The PDK used here is ASAP7 with modified .lib files: the timing, capacitance and power values were changed, while the .lef, .gds and wire RC files are unchanged. All results below are for the modified .lib, and differ from what the original PDK gives.

--- config.mk ---
export PLATFORM = asap7
export DESIGN_NAME = compress_frame_arbiter_flat
export DESIGN_NICKNAME = d
export VERILOG_FILES = /design/src/rtl/compress_frame_arbiter_if.sv /design/src/rtl/compress_frame_arbiter.sv /design/src/flat_wrapper.sv
export SDC_FILE = /design/constraint.sdc
export NUM_CORES = 1
export LEC_CHECK = 0
export BUFFER_PORTS_ARGS = -buffer_cell BUFx2_ASAP7_75t_R
export CELL_PAD_IN_SITES_DETAIL_PLACEMENT = 0
export CELL_PAD_IN_SITES_GLOBAL_PLACEMENT = 1
export CORE_MARGIN = 2.5
export CORE_UTILIZATION = 49
export CORNER = TC
export CTS_BUF_LIST = BUFx4_ASAP7_75t_R BUFx8_ASAP7_75t_R
export CTS_CLUSTER_DIAMETER = 15
export DETAILED_ROUTE_END_ITERATION = 7
export PLACE_DENSITY_LB_ADDON = 0.1
export SETUP_SLACK_MARGIN = 40.0
export SLEW_MARGIN = 20
export SYNTH_ARGS = -nofsm -noshare
export SYNTH_HDL_FRONTEND = slang
export SYNTH_SLANG_ARGS = --single-unit
export TC_NLDM_LIB_FILES = /design/modified/asap7sc7p5t_AO_RVT_TT_nldm_211120.lib /design/modified/asap7sc7p5t_INVBUF_RVT_TT_nldm_220122.lib /design/modified/asap7sc7p5t_OA_RVT_TT_nldm_211120.lib /design/modified/asap7sc7p5t_SIMPLE_RVT_TT_nldm_211120.lib /design/modified/asap7sc7p5t_SEQ_RVT_TT_nldm_220123.lib
--- constraint.sdc ---
# times in ps, capacitances in fF
create_clock -name clk -period 755 [get_ports clk]
set_input_delay 37.75 -clock clk [delete_from_list [all_inputs] [get_ports clk]]
set_output_delay 37.75 -clock clk [all_outputs]
set_load 5 [all_outputs]
--- src/rtl/compress_frame_arbiter_if.sv ---
// Handshake bundle between the snapshot request sources, the frame arbiter
// and the image compressor. The master side drives requests and scan control;
// the slave side (the arbiter) returns scan position and frame status.
interface compress_frame_arbiter_if #(
  parameter int ADDR_W  = 8,
  parameter int NUM_REQ = 2,
  parameter int GID_W   = $clog2(NUM_REQ + 1)
);
  logic [NUM_REQ-1:0] req_we;
  logic [NUM_REQ-1:0] req_wdata;
  logic               cont_mode;
  logic               stall;
  logic [ADDR_W-1:0]  scan_x;
  logic [ADDR_W-1:0]  scan_y;
  logic               compress_start;
  logic               busy;
  logic               frame_done;
  logic [NUM_REQ-1:0] req_pending;
  logic [GID_W-1:0]   grant_id;
  logic [15:0]        frame_cnt;

  modport master (
    output req_we, req_wdata, cont_mode, stall,
    input  scan_x, scan_y, compress_start, busy, frame_done,
           req_pending, grant_id, frame_cnt
  );

  modport slave (
    input  req_we, req_wdata, cont_mode, stall,
    output scan_x, scan_y, compress_start, busy, frame_done,
           req_pending, grant_id, frame_cnt
  );
endinterface

--- src/rtl/compress_frame_arbiter.sv ---
// Raster scan counter plus frame-aligned arbiter for sticky snapshot requests.
// A capture frame may only begin on the scan wrap back to pixel (0,0); the
// lowest-numbered pending requester wins, or continuous mode claims the frame
// (grant_id = NUM_REQ) when nothing is pending. All outputs are registered.
module compress_frame_arbiter #(
  parameter int IMG_W   = 224,
  parameter int IMG_H   = 224,
  parameter int ADDR_W  = 8,
  parameter int NUM_REQ = 2,
  parameter int GID_W   = $clog2(NUM_REQ + 1)
) (
  input  logic                    clk,
  input  logic                    rst,
  compress_frame_arbiter_if.slave bus
);

  logic [ADDR_W-1:0]  scan_x;
  logic [ADDR_W-1:0]  scan_y;
  logic               compress_start;
  logic               busy;
  logic               frame_done;
  logic [NUM_REQ-1:0] req_pending;
  logic [GID_W-1:0]   grant_id;
  logic [15:0]        frame_cnt;

  logic               adv;
  logic               x_last;
  logic               y_last;
  logic               wrap;
  logic               eligible;
  logic [NUM_REQ-1:0] grant_mask;
  logic [GID_W-1:0]   grant_idx;
  logic [NUM_REQ-1:0] pending_next;

  assign adv      = !bus.stall;
  assign x_last   = (scan_x == ADDR_W'(IMG_W - 1));
  assign y_last   = (scan_y == ADDR_W'(IMG_H - 1));
  assign wrap     = adv && x_last && y_last;
  assign eligible = bus.cont_mode || (|req_pending);

  // Isolate the lowest set pending bit; this is the bit a grant consumes.
  assign grant_mask = req_pending & (~req_pending + NUM_REQ'(1));

  // Lowest pending index wins; NUM_REQ marks a continuous-mode frame.
  always_comb begin
    grant_idx = GID_W'(NUM_REQ);
    for (int i = NUM_REQ - 1; i >= 0; i--) begin
      if (req_pending[i]) grant_idx = GID_W'(i);
    end
  end

  // Next request bits: a grant clears its bit, but a same-cycle write wins.
  always_comb begin
    pending_next = req_pending;
    if (wrap && eligible) pending_next = pending_next & ~grant_mask;
    for (int i = 0; i < NUM_REQ; i++) begin
      if (bus.req_we[i]) pending_next[i] = bus.req_wdata[i];
    end
  end

  // Scan counters, frame start/end pulses, request bits and frame counter.
  always_ff @(posedge clk or posedge rst) begin
    if (rst) begin
      scan_x         <= '0;
      scan_y         <= '0;
      compress_start <= 1'b0;
      busy           <= 1'b0;
      frame_done     <= 1'b0;
      req_pending    <= '0;
      grant_id       <= '0;
      frame_cnt      <= '0;
    end else begin
      compress_start <= 1'b0;
      frame_done     <= 1'b0;
      req_pending    <= pending_next;
      if (adv) begin
        if (x_last) begin
          scan_x <= '0;
          scan_y <= y_last ? '0 : scan_y + ADDR_W'(1);
        end else begin
          scan_x <= scan_x + ADDR_W'(1);
        end
        // Frame boundary: close the running frame and possibly open the next.
        if (wrap) begin
          compress_start <= eligible;
          frame_done     <= busy;
          busy           <= eligible;
          if (busy) frame_cnt <= frame_cnt + 16'd1;
          if (eligible) grant_id <= grant_idx;
        end
      end
    end
  end

  assign bus.scan_x         = scan_x;
  assign bus.scan_y         = scan_y;
  assign bus.compress_start = compress_start;
  assign bus.busy           = busy;
  assign bus.frame_done     = frame_done;
  assign bus.req_pending    = req_pending;
  assign bus.grant_id       = grant_id;
  assign bus.frame_cnt      = frame_cnt;

endmodule

--- src/flat_wrapper.sv ---
// flat-port wrapper written by rule: the top's interface ports become plain ports
module compress_frame_arbiter_flat 
#(
  parameter int IMG_W   = 224,
  parameter int IMG_H   = 224,
  parameter int ADDR_W  = 8,
  parameter int NUM_REQ = 2,
  parameter int GID_W   = $clog2(NUM_REQ + 1)
)
  (clk, rst, bus_req_we, bus_req_wdata, bus_cont_mode, bus_stall, bus_scan_x, bus_scan_y, bus_compress_start, bus_busy, bus_frame_done, bus_req_pending, bus_grant_id, bus_frame_cnt);
  compress_frame_arbiter_if #(.ADDR_W(ADDR_W), .NUM_REQ(NUM_REQ), .GID_W(GID_W)) bus_i ();
  input  logic clk;
  input  logic rst;
  input wire logic [$bits(bus_i.req_we)-1:0] bus_req_we;
  input wire logic [$bits(bus_i.req_wdata)-1:0] bus_req_wdata;
  input wire logic [$bits(bus_i.cont_mode)-1:0] bus_cont_mode;
  input wire logic [$bits(bus_i.stall)-1:0] bus_stall;
  output wire logic [$bits(bus_i.scan_x)-1:0] bus_scan_x;
  output wire logic [$bits(bus_i.scan_y)-1:0] bus_scan_y;
  output wire logic [$bits(bus_i.compress_start)-1:0] bus_compress_start;
  output wire logic [$bits(bus_i.busy)-1:0] bus_busy;
  output wire logic [$bits(bus_i.frame_done)-1:0] bus_frame_done;
  output wire logic [$bits(bus_i.req_pending)-1:0] bus_req_pending;
  output wire logic [$bits(bus_i.grant_id)-1:0] bus_grant_id;
  output wire logic [$bits(bus_i.frame_cnt)-1:0] bus_frame_cnt;
  assign bus_i.req_we = bus_req_we;
  assign bus_i.req_wdata = bus_req_wdata;
  assign bus_i.cont_mode = bus_cont_mode;
  assign bus_i.stall = bus_stall;
  assign bus_scan_x = bus_i.scan_x;
  assign bus_scan_y = bus_i.scan_y;
  assign bus_compress_start = bus_i.compress_start;
  assign bus_busy = bus_i.busy;
  assign bus_frame_done = bus_i.frame_done;
  assign bus_req_pending = bus_i.req_pending;
  assign bus_grant_id = bus_i.grant_id;
  assign bus_frame_cnt = bus_i.frame_cnt;
  compress_frame_arbiter #(.IMG_W(IMG_W), .IMG_H(IMG_H), .ADDR_W(ADDR_W), .NUM_REQ(NUM_REQ), .GID_W(GID_W)) u_core (.clk(clk), .rst(rst), .bus(bus_i));
endmodule
--- asap7_excerpts/config.mk ---
# Excerpt of asap7/config.mk
# A value set with ?= is a default, which the design's own settings replace.
export DONT_USE_CELLS          = *x1p*_ASAP7* *xp*_ASAP7*
export DONT_USE_CELLS          += SDF* ICG*
export PLACE_DENSITY ?= 0.60
export MIN_ROUTING_LAYER       ?= M2
export MIN_CLK_ROUTING_LAYER   ?= M4
export MAX_ROUTING_LAYER       ?= M7
--- asap7_excerpts/tech.lef ---
# Excerpt of asap7/lef/asap7_tech_1x_201209.lef
LAYER M1
  TYPE ROUTING ;
  DIRECTION VERTICAL ;
  PITCH 0.036 ;
  WIDTH 0.018 ;
END M1
LAYER M2
  TYPE ROUTING ;
  DIRECTION HORIZONTAL ;
  WIDTH 0.018 ;
  PITCH 0.045 0.036 ;
END M2
LAYER M3
  TYPE ROUTING ;
  DIRECTION VERTICAL ;
  PITCH 0.036 ;
  WIDTH 0.018 ;
END M3
LAYER M4
  TYPE ROUTING ;
  DIRECTION HORIZONTAL ;
  PITCH 0.048 ;
  WIDTH 0.024 ;
END M4
LAYER M5
  TYPE ROUTING ;
  DIRECTION VERTICAL ;
  PITCH 0.048 ;
  WIDTH 0.024 ;
END M5
LAYER M6
  TYPE ROUTING ;
  DIRECTION HORIZONTAL ;
  PITCH 0.064 ;
  WIDTH 0.032 ;
END M6
LAYER M7
  TYPE ROUTING ;
  DIRECTION VERTICAL ;
  PITCH 0.064 ;
  WIDTH 0.032 ;
  TYPE ROUTING ;
  DIRECTION VERTICAL ;
END M7
# Excerpt of asap7/lef/asap7sc7p5t_28_R_1x_220121a.lef
SITE asap7sc7p5t
  CLASS CORE ;
  SIZE 0.054 BY 0.270 ;
END asap7sc7p5t
--- asap7_excerpts/setRC.tcl ---
# Excerpt of asap7/setRC.tcl
# kohm/um and fF/um, for estimates until the routed wires are extracted.
set_layer_rc -layer M2 -resistance 4.62311E-02 -capacitance 1.84542E-01
set_layer_rc -layer M3 -resistance 3.63251E-02 -capacitance 1.53955E-01
set_layer_rc -layer M4 -resistance 2.03083E-02 -capacitance 1.89434E-01
set_layer_rc -layer M5 -resistance 1.93005E-02 -capacitance 1.71593E-01
set_layer_rc -layer M6 -resistance 1.18619E-02 -capacitance 1.76146E-01
set_layer_rc -layer M7 -resistance 1.25311E-02 -capacitance 1.47030E-01
set_wire_rc -signal -resistance 3.23151E-02 -capacitance 1.73323E-01
set_wire_rc -clock -resistance 5.13971E-02 -capacitance 1.44549E-01
--- asap7_excerpts/modified/cells.lib ---
/* modified .lib: these are not the original PDK's values */
/* Excerpt of the modified library that the flow read. Cells: for some kinds of gate, the type with
   the most total area after synthesis of run 1. It also covers part of the worst setup path after
   layout of run 1. Delay tables are given for some arcs of that path, cut to the rows and columns
   near its slews and loads. Where several tables fit an arc's edges, the slowest sets its delay;
   tables that set no delay on this path are left out. Further tables are examples, with their first
   few index points only. All files have the units and conditions of the first. Other cells,
   attributes and tables are omitted. */
/* /design/modified/asap7sc7p5t_AO_RVT_TT_nldm_211120.lib (modified) */
library (asap7sc7p5t_AO_RVT_TT_nldm_211120) {
  delay_model : table_lookup;
  capacitive_load_unit (1,ff);
  leakage_power_unit : "1pW";
  time_unit : "1ps";
  voltage_unit : "1V";
  nom_voltage : 0.7;
  lu_table_template (delay_template_7x7_x1) {
    variable_1 : input_net_transition;
    variable_2 : total_output_net_capacitance;
  }
  cell (AO21x1_ASAP7_75t_R) {
    area : 0.08748;
    leakage_power () {
      value : 132.253;
    }
    pin (Y) {
      direction : output;
      function : "(A1 * A2) + (B)";
      timing () {
        related_pin : "A1";
        timing_sense : positive_unate;
        timing_type : combinational;
        cell_rise (delay_template_7x7_x1) {
          index_1 ("5, 10, 20");
          index_2 ("0.72, 1.44");
          values ( \
            "22.8868, 27.3788", \
            "24.4075, 28.8974", \
            "27.201, 31.6956" \
          );
        }
      }
    }
    pin (A1) {
      direction : input;
      capacitance : 0.633868;
    }
    pin (A2) {
      direction : input;
      capacitance : 0.649823;
    }
    pin (B) {
      direction : input;
      capacitance : 0.65064;
    }
  }
}
/* /design/modified/asap7sc7p5t_INVBUF_RVT_TT_nldm_220122.lib (modified) */
library (asap7sc7p5t_INVBUF_RVT_TT_nldm_211120) {
  lu_table_template (delay_template_7x7_x1) {
    variable_1 : input_net_transition;
    variable_2 : total_output_net_capacitance;
  }
  power_lut_template (power_template_7x7_x1) {
    variable_1 : input_transition_time;
    variable_2 : total_output_net_capacitance;
  }
  cell (BUFx2_ASAP7_75t_R) {
    area : 0.0729;
    leakage_power () {
      value : 144.612;
    }
    pin (Y) {
      direction : output;
      function : "A";
      timing () {
        related_pin : "A";
        timing_sense : positive_unate;
        timing_type : combinational;
        cell_rise (delay_template_7x7_x1) {
          index_1 ("5, 10, 20");
          index_2 ("1.44, 2.88, 5.76");
          values ( \
            "19.5386, 23.364, 30.2573", \
            "21.5895, 25.3346, 32.3542", \
            "25.3168, 29.0871, 35.95" \
          );
        }
      }
    }
    pin (A) {
      direction : input;
      capacitance : 0.502222;
    }
  }
  cell (INVx1_ASAP7_75t_R) {
    area : 0.04374;
    leakage_power () {
      value : 63.4369;
    }
    pin (Y) {
      direction : output;
      function : "!A";
      timing () {
        related_pin : "A";
        timing_sense : negative_unate;
        timing_type : combinational;
        cell_rise (delay_template_7x7_x1) {
          index_1 ("5, 10");
          index_2 ("0.72, 1.44");
          values ( \
            "10.9824, 15.6476", \
            "13.832, 18.4693" \
          );
        }
      }
      internal_power () {
        related_pin : "A";
        rise_power (power_template_7x7_x1) {
          index_1 ("5, 10, 20");
          index_2 ("0.72, 1.44, 2.88");
          values ( \
            "0.0729456, 0.0748542, 0.0761436", \
            "0.0697422, 0.0715428, 0.0720942", \
            "0.068619, 0.0697572, 0.0720198" \
          );
        }
      }
    }
    pin (A) {
      direction : input;
      capacitance : 0.545537;
    }
  }
}
/* /design/modified/asap7sc7p5t_OA_RVT_TT_nldm_211120.lib (modified) */
library (asap7sc7p5t_OA_RVT_TT_nldm_211120) {
  lu_table_template (delay_template_7x7_x1) {
    variable_1 : input_net_transition;
    variable_2 : total_output_net_capacitance;
  }
  cell (OAI21x1_ASAP7_75t_R) {
    area : 0.11664;
    leakage_power () {
      value : 116.271;
    }
    pin (Y) {
      direction : output;
      function : "(!A1 * !A2) + (!B)";
      timing () {
        related_pin : "A1";
        timing_sense : negative_unate;
        timing_type : combinational;
        cell_rise (delay_template_7x7_x1) {
          index_1 ("5, 10, 20");
          index_2 ("0.72, 1.44");
          values ( \
            "9.91834, 12.6541", \
            "11.3747, 14.1379", \
            "14.3954, 17.3021" \
          );
        }
      }
    }
    pin (A1) {
      direction : input;
      capacitance : 1.01228;
    }
    pin (A2) {
      direction : input;
      capacitance : 0.866772;
    }
    pin (B) {
      direction : input;
      capacitance : 1.13813;
    }
  }
}
/* /design/modified/asap7sc7p5t_SIMPLE_RVT_TT_nldm_211120.lib (modified) */
library (asap7sc7p5t_SIMPLE_RVT_TT_nldm_211120) {
  lu_table_template (delay_template_7x7_x1) {
    variable_1 : input_net_transition;
    variable_2 : total_output_net_capacitance;
  }
  power_lut_template (power_template_7x7_x1) {
    variable_1 : input_transition_time;
    variable_2 : total_output_net_capacitance;
  }
  cell (AND2x2_ASAP7_75t_R) {
    area : 0.08748;
    leakage_power () {
      value : 170.756;
    }
    pin (Y) {
      direction : output;
      function : "(A * B)";
      timing () {
        related_pin : "A";
        timing_sense : positive_unate;
        timing_type : combinational;
        cell_rise (delay_template_7x7_x1) {
          index_1 ("5, 10, 20");
          index_2 ("1.44, 2.88");
          values ( \
            "34.1416, 40.4373", \
            "36.2698, 42.5465", \
            "40.3259, 46.5918" \
          );
        }
      }
    }
    pin (A) {
      direction : input;
      capacitance : 0.492993;
    }
    pin (B) {
      direction : input;
      capacitance : 0.536848;
    }
  }
  cell (NAND2x1_ASAP7_75t_R) {
    area : 0.08748;
    leakage_power () {
      value : 128.642;
    }
    pin (Y) {
      direction : output;
      function : "(!A) + (!B)";
      timing () {
        related_pin : "A";
        timing_sense : negative_unate;
        timing_type : combinational;
        cell_rise (delay_template_7x7_x1) {
          index_1 ("5, 10");
          index_2 ("0.72, 1.44, 2.88");
          values ( \
            "10.2733, 13.2079, 18.9316", \
            "11.9716, 15.0025, 20.707" \
          );
        }
      }
    }
    pin (A) {
      direction : input;
      capacitance : 0.861459;
    }
    pin (B) {
      direction : input;
      capacitance : 0.861588;
    }
  }
  cell (NOR2x1_ASAP7_75t_R) {
    area : 0.08748;
    leakage_power () {
      value : 68.9328;
    }
    pin (Y) {
      direction : output;
      function : "(!A * !B)";
      timing () {
        related_pin : "A";
        timing_sense : negative_unate;
        timing_type : combinational;
        cell_rise (delay_template_7x7_x1) {
          index_1 ("5, 10, 20");
          index_2 ("0.72, 1.44, 2.88");
          values ( \
            "16.1433, 21.0234, 30.6372", \
            "18.7586, 23.6773, 33.3411", \
            "22.9111, 28.3842, 38.0999" \
          );
        }
      }
    }
    pin (A) {
      direction : input;
      capacitance : 0.75102;
    }
    pin (B) {
      direction : input;
      capacitance : 0.762885;
    }
  }
  cell (OR4x1_ASAP7_75t_R) {
    area : 0.10206;
    leakage_power () {
      value : 114.587;
    }
    pin (Y) {
      direction : output;
      function : "(A) + (B) + (C) + (D)";
      timing () {
        related_pin : "B";
        timing_sense : positive_unate;
        timing_type : combinational;
        cell_fall (delay_template_7x7_x1) {
          index_1 ("40, 80, 160");
          index_2 ("2.88, 5.76, 11.52, 23.04");
          values ( \
            "55.5093, 67.094, 87.7413, 127.339", \
            "63.5141, 75.4233, 96.2856, 135.924", \
            "75.7943, 87.8481, 108.991, 149.181" \
          );
        }
      }
      timing () {
        related_pin : "D";
        timing_sense : positive_unate;
        timing_type : combinational;
        cell_fall (delay_template_7x7_x1) {
          index_1 ("80, 160");
          index_2 ("0.72, 1.44, 2.88");
          values ( \
            "50.2511, 54.6551, 61.8204", \
            "57.5339, 62.1978, 69.6343" \
          );
        }
      }
    }
    pin (A) {
      direction : input;
      capacitance : 0.494825;
    }
    pin (B) {
      direction : input;
      capacitance : 0.45804;
    }
    pin (C) {
      direction : input;
      capacitance : 0.454655;
    }
    pin (D) {
      direction : input;
      capacitance : 0.470803;
    }
  }
  cell (OR5x1_ASAP7_75t_R) {
    area : 0.11664;
    pin (Y) {
      direction : output;
      function : "(A) + (B) + (C) + (D) + (E)";
      timing () {
        related_pin : "C";
        timing_sense : positive_unate;
        timing_type : combinational;
        cell_fall (delay_template_7x7_x1) {
          index_1 ("20, 40, 80");
          index_2 ("2.88, 5.76, 11.52");
          values ( \
            "60.8755, 73.3264, 94.9016", \
            "64.9305, 77.3885, 98.9505", \
            "72.0066, 84.5981, 106.332" \
          );
        }
      }
    }
    pin (A) {
      direction : input;
      capacitance : 0.428829;
    }
    pin (B) {
      direction : input;
      capacitance : 0.389824;
    }
    pin (C) {
      direction : input;
      capacitance : 0.388445;
    }
    pin (D) {
      direction : input;
      capacitance : 0.388968;
    }
    pin (E) {
      direction : input;
      capacitance : 0.419934;
    }
  }
  cell (TIEHIx1_ASAP7_75t_R) {
    area : 0.04374;
    leakage_power () {
      value : 0.657625;
    }
    pin (H) {
      direction : output;
      function : "1";
    }
  }
  cell (XNOR2x2_ASAP7_75t_R) {
    area : 0.16038;
    leakage_power () {
      value : 210.518;
    }
    pin (Y) {
      direction : output;
      function : "(A * B) + (!A * !B)";
      timing () {
        related_pin : "B";
        timing_sense : negative_unate;
        timing_type : combinational;
        when : "!A";
        cell_rise (delay_template_7x7_x1) {
          index_1 ("10, 20, 40");
          index_2 ("1.44, 2.88");
          values ( \
            "45.7956, 50.8474", \
            "50.3922, 55.4822", \
            "58.0103, 63.0956" \
          );
        }
      }
      internal_power () {
        related_pin : "B";
        when : "!A";
        rise_power (power_template_7x7_x1) {
          index_1 ("5, 10, 20");
          index_2 ("1.44, 2.88, 5.76");
          values ( \
            "0.494588, 0.502504, 0.510283", \
            "0.490589, 0.498177, 0.505672", \
            "0.484701, 0.492289, 0.50021" \
          );
        }
      }
    }
    pin (A) {
      direction : input;
      capacitance : 1.03101;
    }
    pin (B) {
      direction : input;
      capacitance : 0.996769;
    }
  }
}
/* /design/modified/asap7sc7p5t_SEQ_RVT_TT_nldm_220123.lib (modified) */
library (asap7sc7p5t_SEQ_RVT_TT_nldm_220123) {
  lu_table_template (delay_template_7x7) {
    variable_1 : input_net_transition;
    variable_2 : total_output_net_capacitance;
  }
  power_lut_template (passive_power_template_7x1) {
    variable_1 : input_transition_time;
  }
  cell (DFFASRHQNx1_ASAP7_75t_R) {
    area : 0.37908;
    leakage_power () {
      value : 334.724;
    }
    pin (QN) {
      direction : output;
      function : "IQN";
      timing () {
        related_pin : "CLK";
        timing_sense : non_unate;
        timing_type : rising_edge;
        cell_fall (delay_template_7x7) {
          index_1 ("20, 40, 80");
          index_2 ("2.88, 5.76");
          values ( \
            "91.1058, 108.03", \
            "98.2471, 115.176", \
            "108.605, 125.539" \
          );
        }
      }
    }
    pin (CLK) {
      direction : input;
      capacitance : 0.379577;
      internal_power () {
        when : "(!D * !RESETN * !SETN * !QN)";
        rise_power (passive_power_template_7x1) {
          index_1 ("5, 10, 20");
          values ( \
            "0.18958, 0.187517, 0.184052" \
          );
        }
      }
    }
    pin (D) {
      direction : input;
      capacitance : 0.460577;
    }
    pin (RESETN) {
      direction : input;
      capacitance : 0.606628;
    }
    pin (SETN) {
      direction : input;
      capacitance : 0.885149;
    }
    ff (IQN,IQNN) {
      clear : "!SETN";
      clocked_on : "CLK";
      next_state : "!D";
      preset : "!RESETN";
    }
  }
}
(results with the modified .lib)
Word level (Yosys, flattened, before mapping)
Cells that the tools add are included.

Register bits: 39. Bits of input ports: 8. Word-level logic and storage cells: 43.

$add $sub $neg: 4. Equal/unequal tests: 2. Multiplexer cells: 11. Bitwise gates (word level): 5. Reduce and logical (&&, ||, !) cells: 12.

Operator list (number): $add 16x1->16 const B (1); $add 8x1->8 const B (2); $eq 8x8->1 const B (2); $mux 8 (2); $mux 1 (6); $mux 2 (3); $reduce_and 3->1 (2); $and 2x2->2 (2); $not 2->2 (2); $reduce_and 2->1 (2); $reduce_bool 2->1 (2); $logic_and 1x1->1 (3); $add 2x1->2 const B (1); $reduce_or 2->1 (1); $logic_not 1->1 (1); $logic_or 1x1->1 (1); $not 1->1 (1).

Logic depth before layout (Yosys ltp)
Gate-level depths: netlist of run 1.

Depth in word-level cells: 7. Gate-level depth with buffers: 7.

Worst setup path after synthesis of run 1
No wires, ideal clock.

Kind: flip-flop to flip-flop. From: register u_core.scan_x[5] (netlist: u_core.bus.scan_x[5]). To: register u_core.frame_cnt[3] (netlist: u_core.bus.frame_cnt[3]). Data arrival time: 396.5 ps. Slack: 344.5 ps. Cell stages (with the launch flop): 8. Buffers on the path: 2. Clock period less this slack: 410.5 ps. Cells stage by stage: DFFASRHQNx1 INVx1 OR5x1 BUFx3 OR4x1 BUFx6f OR4x1 XNOR2x1.

Word-level cells in the longest chain between the ends: 4.

Ends and longest elaborated chain: start: declaration (RTL line compress_frame_arbiter.sv:17) `logic [ADDR_W-1:0] scan_x;`; start signal: assignment (RTL line compress_frame_arbiter.sv:81) `scan_x <= scan_x + ADDR_W'(1);`; $eq 8x8->1 (RTL line compress_frame_arbiter.sv:36) `assign x_last = (scan_x == ADDR_W'(IMG_W - 1));`; $logic_and 1x1->1 (2 in series) (RTL line compress_frame_arbiter.sv:38) `assign wrap = adv && x_last && y_last;`; $reduce_and 3->1 (no line); end signal: assignment (RTL line compress_frame_arbiter.sv:88) `if (busy) frame_cnt <= frame_cnt + 16'd1;`; end: declaration (RTL line compress_frame_arbiter.sv:24) `logic [15:0] frame_cnt;`.

No other way between the ends. A chain may end at the register's enable or synchronous reset.

Final worst setup path of run 1
From: register u_core.scan_x[0] (netlist: u_core.bus.scan_x[0]). To: register u_core.frame_cnt[6] (netlist: u_core.bus.frame_cnt[6]).

The elaborated chain is that of the path after synthesis.

Use of the excerpt's cells after synthesis of run 1
Instances and area: DFFASRHQNx1 (number 39, total area 14.784 µm²); INVx1 (number 41, total area 1.793 µm²); XNOR2x2 (number 11, total area 1.764 µm²); OR4x1 (number 12, total area 1.225 µm²); OR5x1 (number 8, total area 0.933 µm²); AO21x1 (number 10, total area 0.875 µm²); OAI21x1 (number 6, total area 0.700 µm²); AND2x2 (number 7, total area 0.612 µm²); NAND2x1 (number 6, total area 0.525 µm²); NOR2x1 (number 4, total area 0.350 µm²); BUFx2 (number 2, total area 0.146 µm²); TIEHIx1 (number 1, total area 0.044 µm²); other types (11) (number 38, total area 4.476 µm²); total (number 185, total area 28.227 µm²).

Cell delays on the worst setup path of the routed design of run 1
Loads are pin plus wire capacitance. Wire resistance can move a delay away from a plain table lookup.

Kind: flip-flop to flip-flop. Launch clock arrival: 61.5 ps.

Arc by arc: DFFASRHQNx1 (pins CLK -> QN, edges rise -> fall, wire delay to the input 0.0 ps, input transition 22.3 ps, fanout 5, load 3.68 fF, arc delay 96.4 ps); OR5x1 (pins C -> Y, edges fall -> fall, wire delay to the input 0.2 ps, input transition 56.1 ps, fanout 4, load 3.06 fF, arc delay 68.4 ps); OR5x1 (pins C -> Y, edges fall -> fall, wire delay to the input 0.3 ps, input transition 35.6 ps, fanout 8, load 6.09 fF, arc delay 77.3 ps); OR4x1 (pins B -> Y, edges fall -> fall, wire delay to the input 0.8 ps, input transition 57.8 ps, fanout 16, load 11.02 fF, arc delay 87.9 ps); OR4x1 (pins D -> Y, edges fall -> fall, wire delay to the input 3.4 ps, input transition 93.3 ps, fanout 1, load 0.92 fF, arc delay 52.7 ps); XNOR2x2 (pins B -> Y, edges fall -> rise, wire delay to the input 0.0 ps, input transition 17.2 ps, fanout 1, load 0.53 fF, arc delay 45.9 ps).

Data arrival time: 495.1 ps. Data required time: 796.5 ps. Slack: 301.4 ps.

(results with the modified .lib)
==> results of run 1 <==
through the flow:
step / hold WS (ps) / power, uW
2_1_floorplan: 37.5 / 94.9
3_3_place_gp: 58.5 / 110
3_5_place_dp: 59.0 / 110
4_1_cts: 2.88 / 149
5_1_grt: 1.67 / 155
6_report: 4.26 / 148
report_power, final:
group | internal, uW | switching, uW
Combinational | 21.1 | 34.2
Sequential | 44.3 | 9.01
Clock | 22.3 | 16.9
cell type report:
class | instances | share of cell area
Multi-Input combinational cell | 100 | 0.314
Clock buffer | 8 | 0.0269
Tap cell | 54 | 0.0441
Inverter | 41 | 0.0506
Timing Repair Buffer | 50 | 0.102
Sequential cell | 39 | 0.414
Tie cell | 39 | 0.0478
worst max-delay path, stage by stage, from the launching register on:
cell,delay [ps]
DFFASRHQNx1,96
OR5x1,68
OR5x1,77
OR4x1,88
OR4x1,53
XNOR2x2,46
per-layer routing:
metal	GRT usage	up-vias
M2	0.0868	1045
M3	0.0767	86
M4	0.0295	29
M7	0	-
M1	-	722
M5	0.0125	0
M6	0	0
state kept, by name (all words and copies together) (netlist names):
| register | count |
|---|---|
| u_core.bus.frame_cnt | 16 |
| u_core.bus.scan_x | 8 |
| u_core.bus.scan_y | 8 |
| u_core.bus.grant_id | 2 |
| u_core.bus.req_pending | 2 |
| u_core.bus.busy | 1 |
| u_core.bus.compress_start | 1 |
| u_core.bus.frame_done | 1 |
logic make-up (layout without fill, tap and decap cells):
family | after synthesis | after routing | synth area share
buffers and inverters | 45 | 99 | 0.0770
other | 1 | 39 | 0.00155
and+or+nand+nor | 60 | 60 | 0.204
xor gates and xnor gates | 22 | 22 | 0.130
AOI/OAI and AO/OA | 18 | 18 | 0.0635
DFF | 39 | 39 | 0.524
path summary, 6_finish.rpt:
| kind | from | depth (start not counted) | to |
|---|---|---|---|
| min in group asynchronous | rst | 2 | u_core.bus.scan_x[1] |
| hold reg to reg | u_core.bus.busy | 2 | u_core.bus.busy |
| max in group asynchronous | rst | 2 | u_core.bus.grant_id[0] |
| hold / removal | bus_req_we[1] | 2 | u_core.bus.req_pending[1] |
| setup reg to reg | u_core.bus.scan_x[0] | 5 | u_core.bus.frame_cnt[6] |
| setup / recovery | u_core.bus.scan_x[0] | 5 | u_core.bus.frame_cnt[6] |
repair_timing:
| action | in CTS | in global routing |
|---|---|---|
| endpoints found under the setup margin | 0 | 0 |
| gates resized for setup | 0 | 0 |
| hold endpoints to repair | 2 | 0 |
| hold buffers | 4 | 0 |
synthesized netlist by cell type:
cell type     n
OR3x1        11
DFFASRHQNx1  39
NOR3x1        1
BUFx6f        1
OR2x2         6
OAI21x1       6
XOR2x2        1
TIEHIx1       1
OA211x2       1
AND3x1        3
NAND2x1       6
INVx1        41
OR5x1         8
AO21x1       10
XNOR2x1      10
AND4x1        2
OR4x1        12
BUFx3         1
BUFx2         2
OA21x2        1
NOR2x1        4
XNOR2x2      11
AND2x2        7
==> results.tsv, run 1 <==
stage	metric	value	unit
status	outcome	finished clean	
sta	fmax	2.20	GHz
finish	FILL cells	318	
job	Max-Cap Viols	0	
finish	commonest non-fill, non-tap cell in the layout	BUFx2	
critical_path	crit path capture type	flip-flop	
critical_path	r2r setup slk	301	ps
cts	Max H-tree Level	2	
logic_synthesis	synthesized flop and latch total	39	
grt	global-route wire length before repair	860	um
placement	post-place instance area	34.5	um2
power	Power Dens Cells	4140	nW/um2
logic_synthesis	post-synth top area share	0.524	
floorplan	die area	158	um2
sta	setup TNS	0	ps
critical_path	CP max FO	16	
finish	final core occ	0.653	
logic_synthesis	Area contributors post-synth	DFFASRHQNx1 52%, INVx1 6.4%, XNOR2x2 6.2%, XNOR2x1 6.2%, OR4x1 4.3%	
logic_synthesis	Avg Inst Size Synth	0.153	um2
sta	Worst Tran Pin Value	225	ps
route	Highest Signal Layer	M5	
finish	multi-input gate area in the final layout	11.2	um2
finish	share of cells above drive strength 1	0.310	
sta	Layout Skew	4.12	ps
finish	Area growth, synth to finish	26.5	%
finish	fin cells	331	
logic_synthesis	Yosys cell types	23	
route	wire length on M2	205	um
logic_synthesis	Synth Warn #	1	
power	Leak	0.0248	uW
logic_synthesis	Mapped Cells	185	
floorplan	Initial Util	0.516	
finish	Final nets	284	
grt	Remaining Overflow, GRT	0	
route	1st-pass router iterations	4	
cts	CTS tree	done	
placement	PortBufs	46	
grt	number of global-route vias before repair	1684	
floorplan	die height	12.6	um
sta	slew margin rel.	0.296	
critical_path	Crit path required time	797	ps
placement	Detail Placement HPWL	422	um
grt	largest net degree at the start of global routing	40	
route	routed wl M4	59	um
floorplan	Site Rows	27	
sta	final hold vios	0	
route	Initial DRC Count	65	
worst_hold_path	worst min path class	input port to flip-flop	
sta	setup ws final	301	ps
logic_synthesis	cell taking the most area after synthesis	DFFASRHQNx1	
cts	number of CTS-inserted buffers	5	
placement	gp weighted congestion	0.529	
sta	Final Slew Violations	0	
route	drc violations	0	
cts	clk slew on worst S/H paths	22	ps
route	Routed Wire Length	534	um
critical_path	worst endpoint data arrival time	495	ps
logic_synthesis	Mapped Area	28.2	um2
route	Routed M3 length	251	um
critical_path	Worst setup SP type	flip-flop	
power	maximum VDD drop	1.02	mV
sta	RSZ-0062 raised after global routing	false	
floorplan	I/O pin cnt	47	
route	DRT antenna net count	0	
route	wire length per cell	1.61	um
finish	number of antenna diodes	0	
floorplan	core area	54.7	um2
placement	placed cells	319	
sta	fin crit period	454	ps
floorplan	die width	12.6	um
cts	clk buf depth	2	
critical_path	Setup Crit Path Kind	flip-flop to flip-flop	
cts	root buf cell	BUFx4	
cts	clock sink total	39	
sta	setup violators final	0	
grt	GRT Total Usage	0.0418	
cts	Post-CTS Repair Setup Buffers	0	
placement	DP Worst Slack	303	ps
route	via count	1882	
finish	most frequent cells in the layout	50 x BUFx2, 40 x INVx1, 39 x DFFASRHQNx1, 39 x TIEHIx1, 12 x OR4x1	
route	vias per inst	5.69	
sta	ratio of final minimum period to clock period	0.601	
finish	register area	14.8	um2
logic_synthesis	sequential share of the synthesized area	0.524	
finish	design area	35.7	um2
cts	Worst-Skew Late Latency	63	ps
Power figures use the tool's default switching activity.
==> run 2: changes to the inputs <==
--- a/config.mk
+++ b/config.mk
@@ -9,7 +9,7 @@
 export CELL_PAD_IN_SITES_DETAIL_PLACEMENT = 0
 export CELL_PAD_IN_SITES_GLOBAL_PLACEMENT = 1
 export CORE_MARGIN = 2.5
-export CORE_UTILIZATION = 49
+export CORE_UTILIZATION = 41
 export CORNER = TC
 export CTS_BUF_LIST = BUFx4_ASAP7_75t_R BUFx8_ASAP7_75t_R
 export CTS_CLUSTER_DIAMETER = 15
==> constraint.sdc (replaced) <==
# times in ps, capacitances in fF
create_clock -name clk -period 370 [get_ports clk]
set_input_delay 18.5 -clock clk [delete_from_list [all_inputs] [get_ports clk]]
set_output_delay 18.5 -clock clk [all_outputs]
set_load 5 [all_outputs]
(results with the modified .lib)
==> run 2 against run 1 <==
Effect of this change:
- the run now ends with hold timing unresolved
- via count up 6.3%
- combinational power rose to 2.6 times the previous value
- cell area up 7.9%
- die area up 12%
- routed wire length up 10%
- final cell count up 10%
- worst setup slack worse by 300 ps
- utilization down 5.3 points
- clock-buffer cell count down 1
- clock skew down 1.2 ps
- critical path type unchanged
- critical endpoint is now u_core.bus.frame_cnt[10]
- largest power group unchanged
- highest routed layer unchanged
==> results.tsv, run 2 (synthesis results as in run 1) <==
stage	metric	value	unit	change
floorplan	die height	13.3	um	was 12.6 um
cts	clock sink total	39		unchanged
grt	largest net degree at the start of global routing	40		unchanged
sta	Layout Skew	2.87	ps	was 4.12 ps
floorplan	die width	13.3	um	was 12.6 um
sta	RSZ-0062 raised after global routing	true		was false
sta	Final Slew Violations	0		unchanged
floorplan	core area	64.3	um2	was 54.7 um2
route	vias per inst	5.48		was 5.69
route	DRT antenna net count	0		unchanged
sta	setup violators final	0		unchanged
critical_path	r2r startpoint	u_core.bus.scan_x[2]		was u_core.bus.scan_x[0]
finish	design area	38.5	um2	was 35.7 um2
power	Power Dens Cells	8140	nW/um2	was 4140 nW/um2
cts	number of CTS-inserted buffers	5		unchanged
cts	Worst-Skew Late Latency	62	ps	was 63 ps
finish	commonest non-fill, non-tap cell in the layout	BUFx2		unchanged
power	maximum VDD drop	1.58	mV	was 1.02 mV
route	via count	2001		was 1,882
critical_path	worst endpoint data arrival time	407	ps	was 495 ps
grt	global-route wire length before repair	966	um	was 860 um
status	outcome	finished with violations		was finished clean
finish	Largest Register	u_core.bus.frame_cnt		unchanged
placement	post-place instance area	36.0	um2	was 34.5 um2
cts	root buf cell	BUFx4		unchanged
route	Routed Wire Length	589	um	was 534 um
finish	max reg flops	16		unchanged
grt	GRT Total Usage	0.0412		was 0.0418
critical_path	Slowest-stage cell, CP	DFFASRHQNx1		unchanged
critical_path	CP max FO	8		was 16
route	Initial DRC Count	35		was 65
critical_path	Setup Crit Path Kind	flip-flop to flip-flop		unchanged
finish	most frequent cells in the layout	57 x BUFx2, 39 x INVx1, 39 x DFFASRHQNx1, 39 x TIEHIx1, 21 x BUFx3		was 50 x BUFx2, 40 x INVx1, 39 x DFFASRHQNx1, 39 x TIEHIx1, 12 x OR4x1
cts	CTS tree	done		unchanged
floorplan	die area	177	um2	was 158 um2
status	failing checks	hold timing		
floorplan	Site Rows	29		was 27
sta	fin crit period	365	ps	was 454 ps
placement	PortBufs	46		unchanged
cts	clk slew on worst S/H paths	24	ps	was 22 ps
sta	ratio of final minimum period to clock period	0.986		was 0.601
critical_path	crit path capture type	flip-flop		unchanged
floorplan	I/O pin cnt	47		unchanged
grt	number of global-route vias before repair	1861		was 1,684
finish	largest registers	u_core.bus.frame_cnt: 16 flops, u_core.bus.scan_x: 8 flops, u_core.bus.scan_y: 8 flops		unchanged
sta	fmax	2.74	GHz	was 2.20 GHz
route	drc violations	0		unchanged
worst_hold_path	worst min path class	input port to async pin		was input port to flip-flop
finish	Area growth, synth to finish	36.5	%	was 26.5%
placement	gp weighted congestion	0.527		was 0.529
sta	final hold vios	1		was 0
finish	share of cells above drive strength 1	0.391		was 0.310
critical_path	CP top delay family	simple AND/OR/NAND/NOR gates		unchanged
floorplan	Initial Util	0.439		was 0.516
cts	clk buf depth	2		unchanged
finish	number of antenna diodes	0		unchanged
cts	Max H-tree Level	2		unchanged
placement	Detail Placement HPWL	448	um	was 422 um
sta	final hold slack	-2.22	ps	was 4.26 ps
sta	slew margin rel.	0.262		was 0.296
critical_path	Crit path required time	412	ps	was 797 ps
critical_path	Buf+Inv Stages, Crit Path	1		was 0
critical_path	reg2reg end	u_core.bus.frame_cnt[10]		was u_core.bus.frame_cnt[6]
grt	Remaining Overflow, GRT	0		unchanged
sta	setup ws final	5.12	ps	was 301 ps
sta	setup TNS	0	ps	unchanged
route	1st-pass router iterations	2		was 4
critical_path	crit-path max cell delay	77	ps	was 96 ps
power	Leak	0.0293	uW	was 0.0248 uW
sta	Worst Tran Pin Value	236	ps	was 225 ps
critical_path	critical path, cell by cell	OR5x1 > OR5x1 > OR4x1 > BUFx6f > OR4x1 > XNOR2x2		was OR5x1 > OR5x1 > OR4x1 > OR4x1 > XNOR2x2
critical_path	r2r setup slk	5	ps	was 301 ps
placement	DP Worst Slack	0.363	ps	was 303 ps
finish	Final nets	314		was 284
critical_path	R2R cell count	6		was 5
route	wire length per cell	1.61	um	about the same
job	Max-Cap Viols	0		unchanged
critical_path	Worst setup SP type	flip-flop		unchanged
==> run 2: changes by cell type in the layout (fill, tap and decap cells not counted) <==
cell	delta
BUFx6f	+2
NOR3x1	-1
BUFx2	+7
BUFx3	+21
INVx1	-1
BUFx8	-2
BUFx4	+1
INVx2	+2
NOR3x2	+1
NOR2x2	+2
NOR2x1	-2
==> run 2: timing repair <==
item | CTS | global route
resized for setup | 4 | 0
hold endpoints to repair | 5 | 1
gates cloned | 0 | 1
setup buffers | 5 | 2
pin swaps | 2 | 8
hold buffers | 9 | 1
endpoints found under the setup margin | 21 | 23
==> run 2: worst max path at each step <==
stage,cells after the start,from,end
detailed placement,6,u_core.bus.scan_x[2],u_core.bus.frame_cnt[6]
floorplan,7,u_core.bus.scan_x[0],u_core.bus.frame_cnt[3]
global route,6,u_core.bus.scan_x[2],u_core.bus.frame_cnt[10]
finish,6,u_core.bus.scan_x[2],u_core.bus.frame_cnt[10]
global placement,6,u_core.bus.scan_x[2],u_core.bus.frame_cnt[6]
CTS,6,u_core.bus.scan_x[1],u_core.bus.frame_cnt[6]
==> run 2: per-stage QoR <==
step | power [uW] | hold WS (ps) | instances | utilization
floorplan | 194 | 18.3 | 223 | -
global placement | 243 | 40.1 | 339 | 0.561
detailed placement | 243 | 39.7 | 339 | 0.561
CTS | 315 | 0.324 | 361 | 0.595
global route | 330 | 2.45 | 365 | 0.600
finish | 314 | -2.22 | 365 | 0.600
==> run 2: per-layer routing <==
metal	vias to the layer above	GRT usage	routed length, um
M1	782	-	-
M2	1102	0.0888	226
M3	92	0.0754	271
M4	25	0.0286	73
M5	0	0.00926	17
M6	0	0	0
M7	-	0	0
==> run 2: worst reg2reg max path, stage delays in order (launching register included) <==
cell	delay [ps]
DFFASRHQNx1	77
OR5x1	57
OR5x1	54
OR4x1	44
BUFx6f	27
OR4x1	42
XNOR2x2	46
==> run 2: area by class of cell <==
type                            count  area (um2)
Timing Repair Buffer               80        6.28
Clock buffer                        7       0.714
Tie cell                           39        1.71
Fill cell                         356        25.7
Multi-Input combinational cell    100        11.5
Tap cell                           58        1.69
Inverter                           41        1.82
Sequential cell                    39        14.8
Clock inverter                      1      0.0583
==> run 2: power by group <==
| group | internal, uW | total (uW) | switching, uW |
|---|---|---|---|
| Clock | 33.2 | 67.6 | 34.3 |
| Combinational | 61.7 | 143 | 81.6 |
| Sequential | 90.4 | 103 | 12.4 |
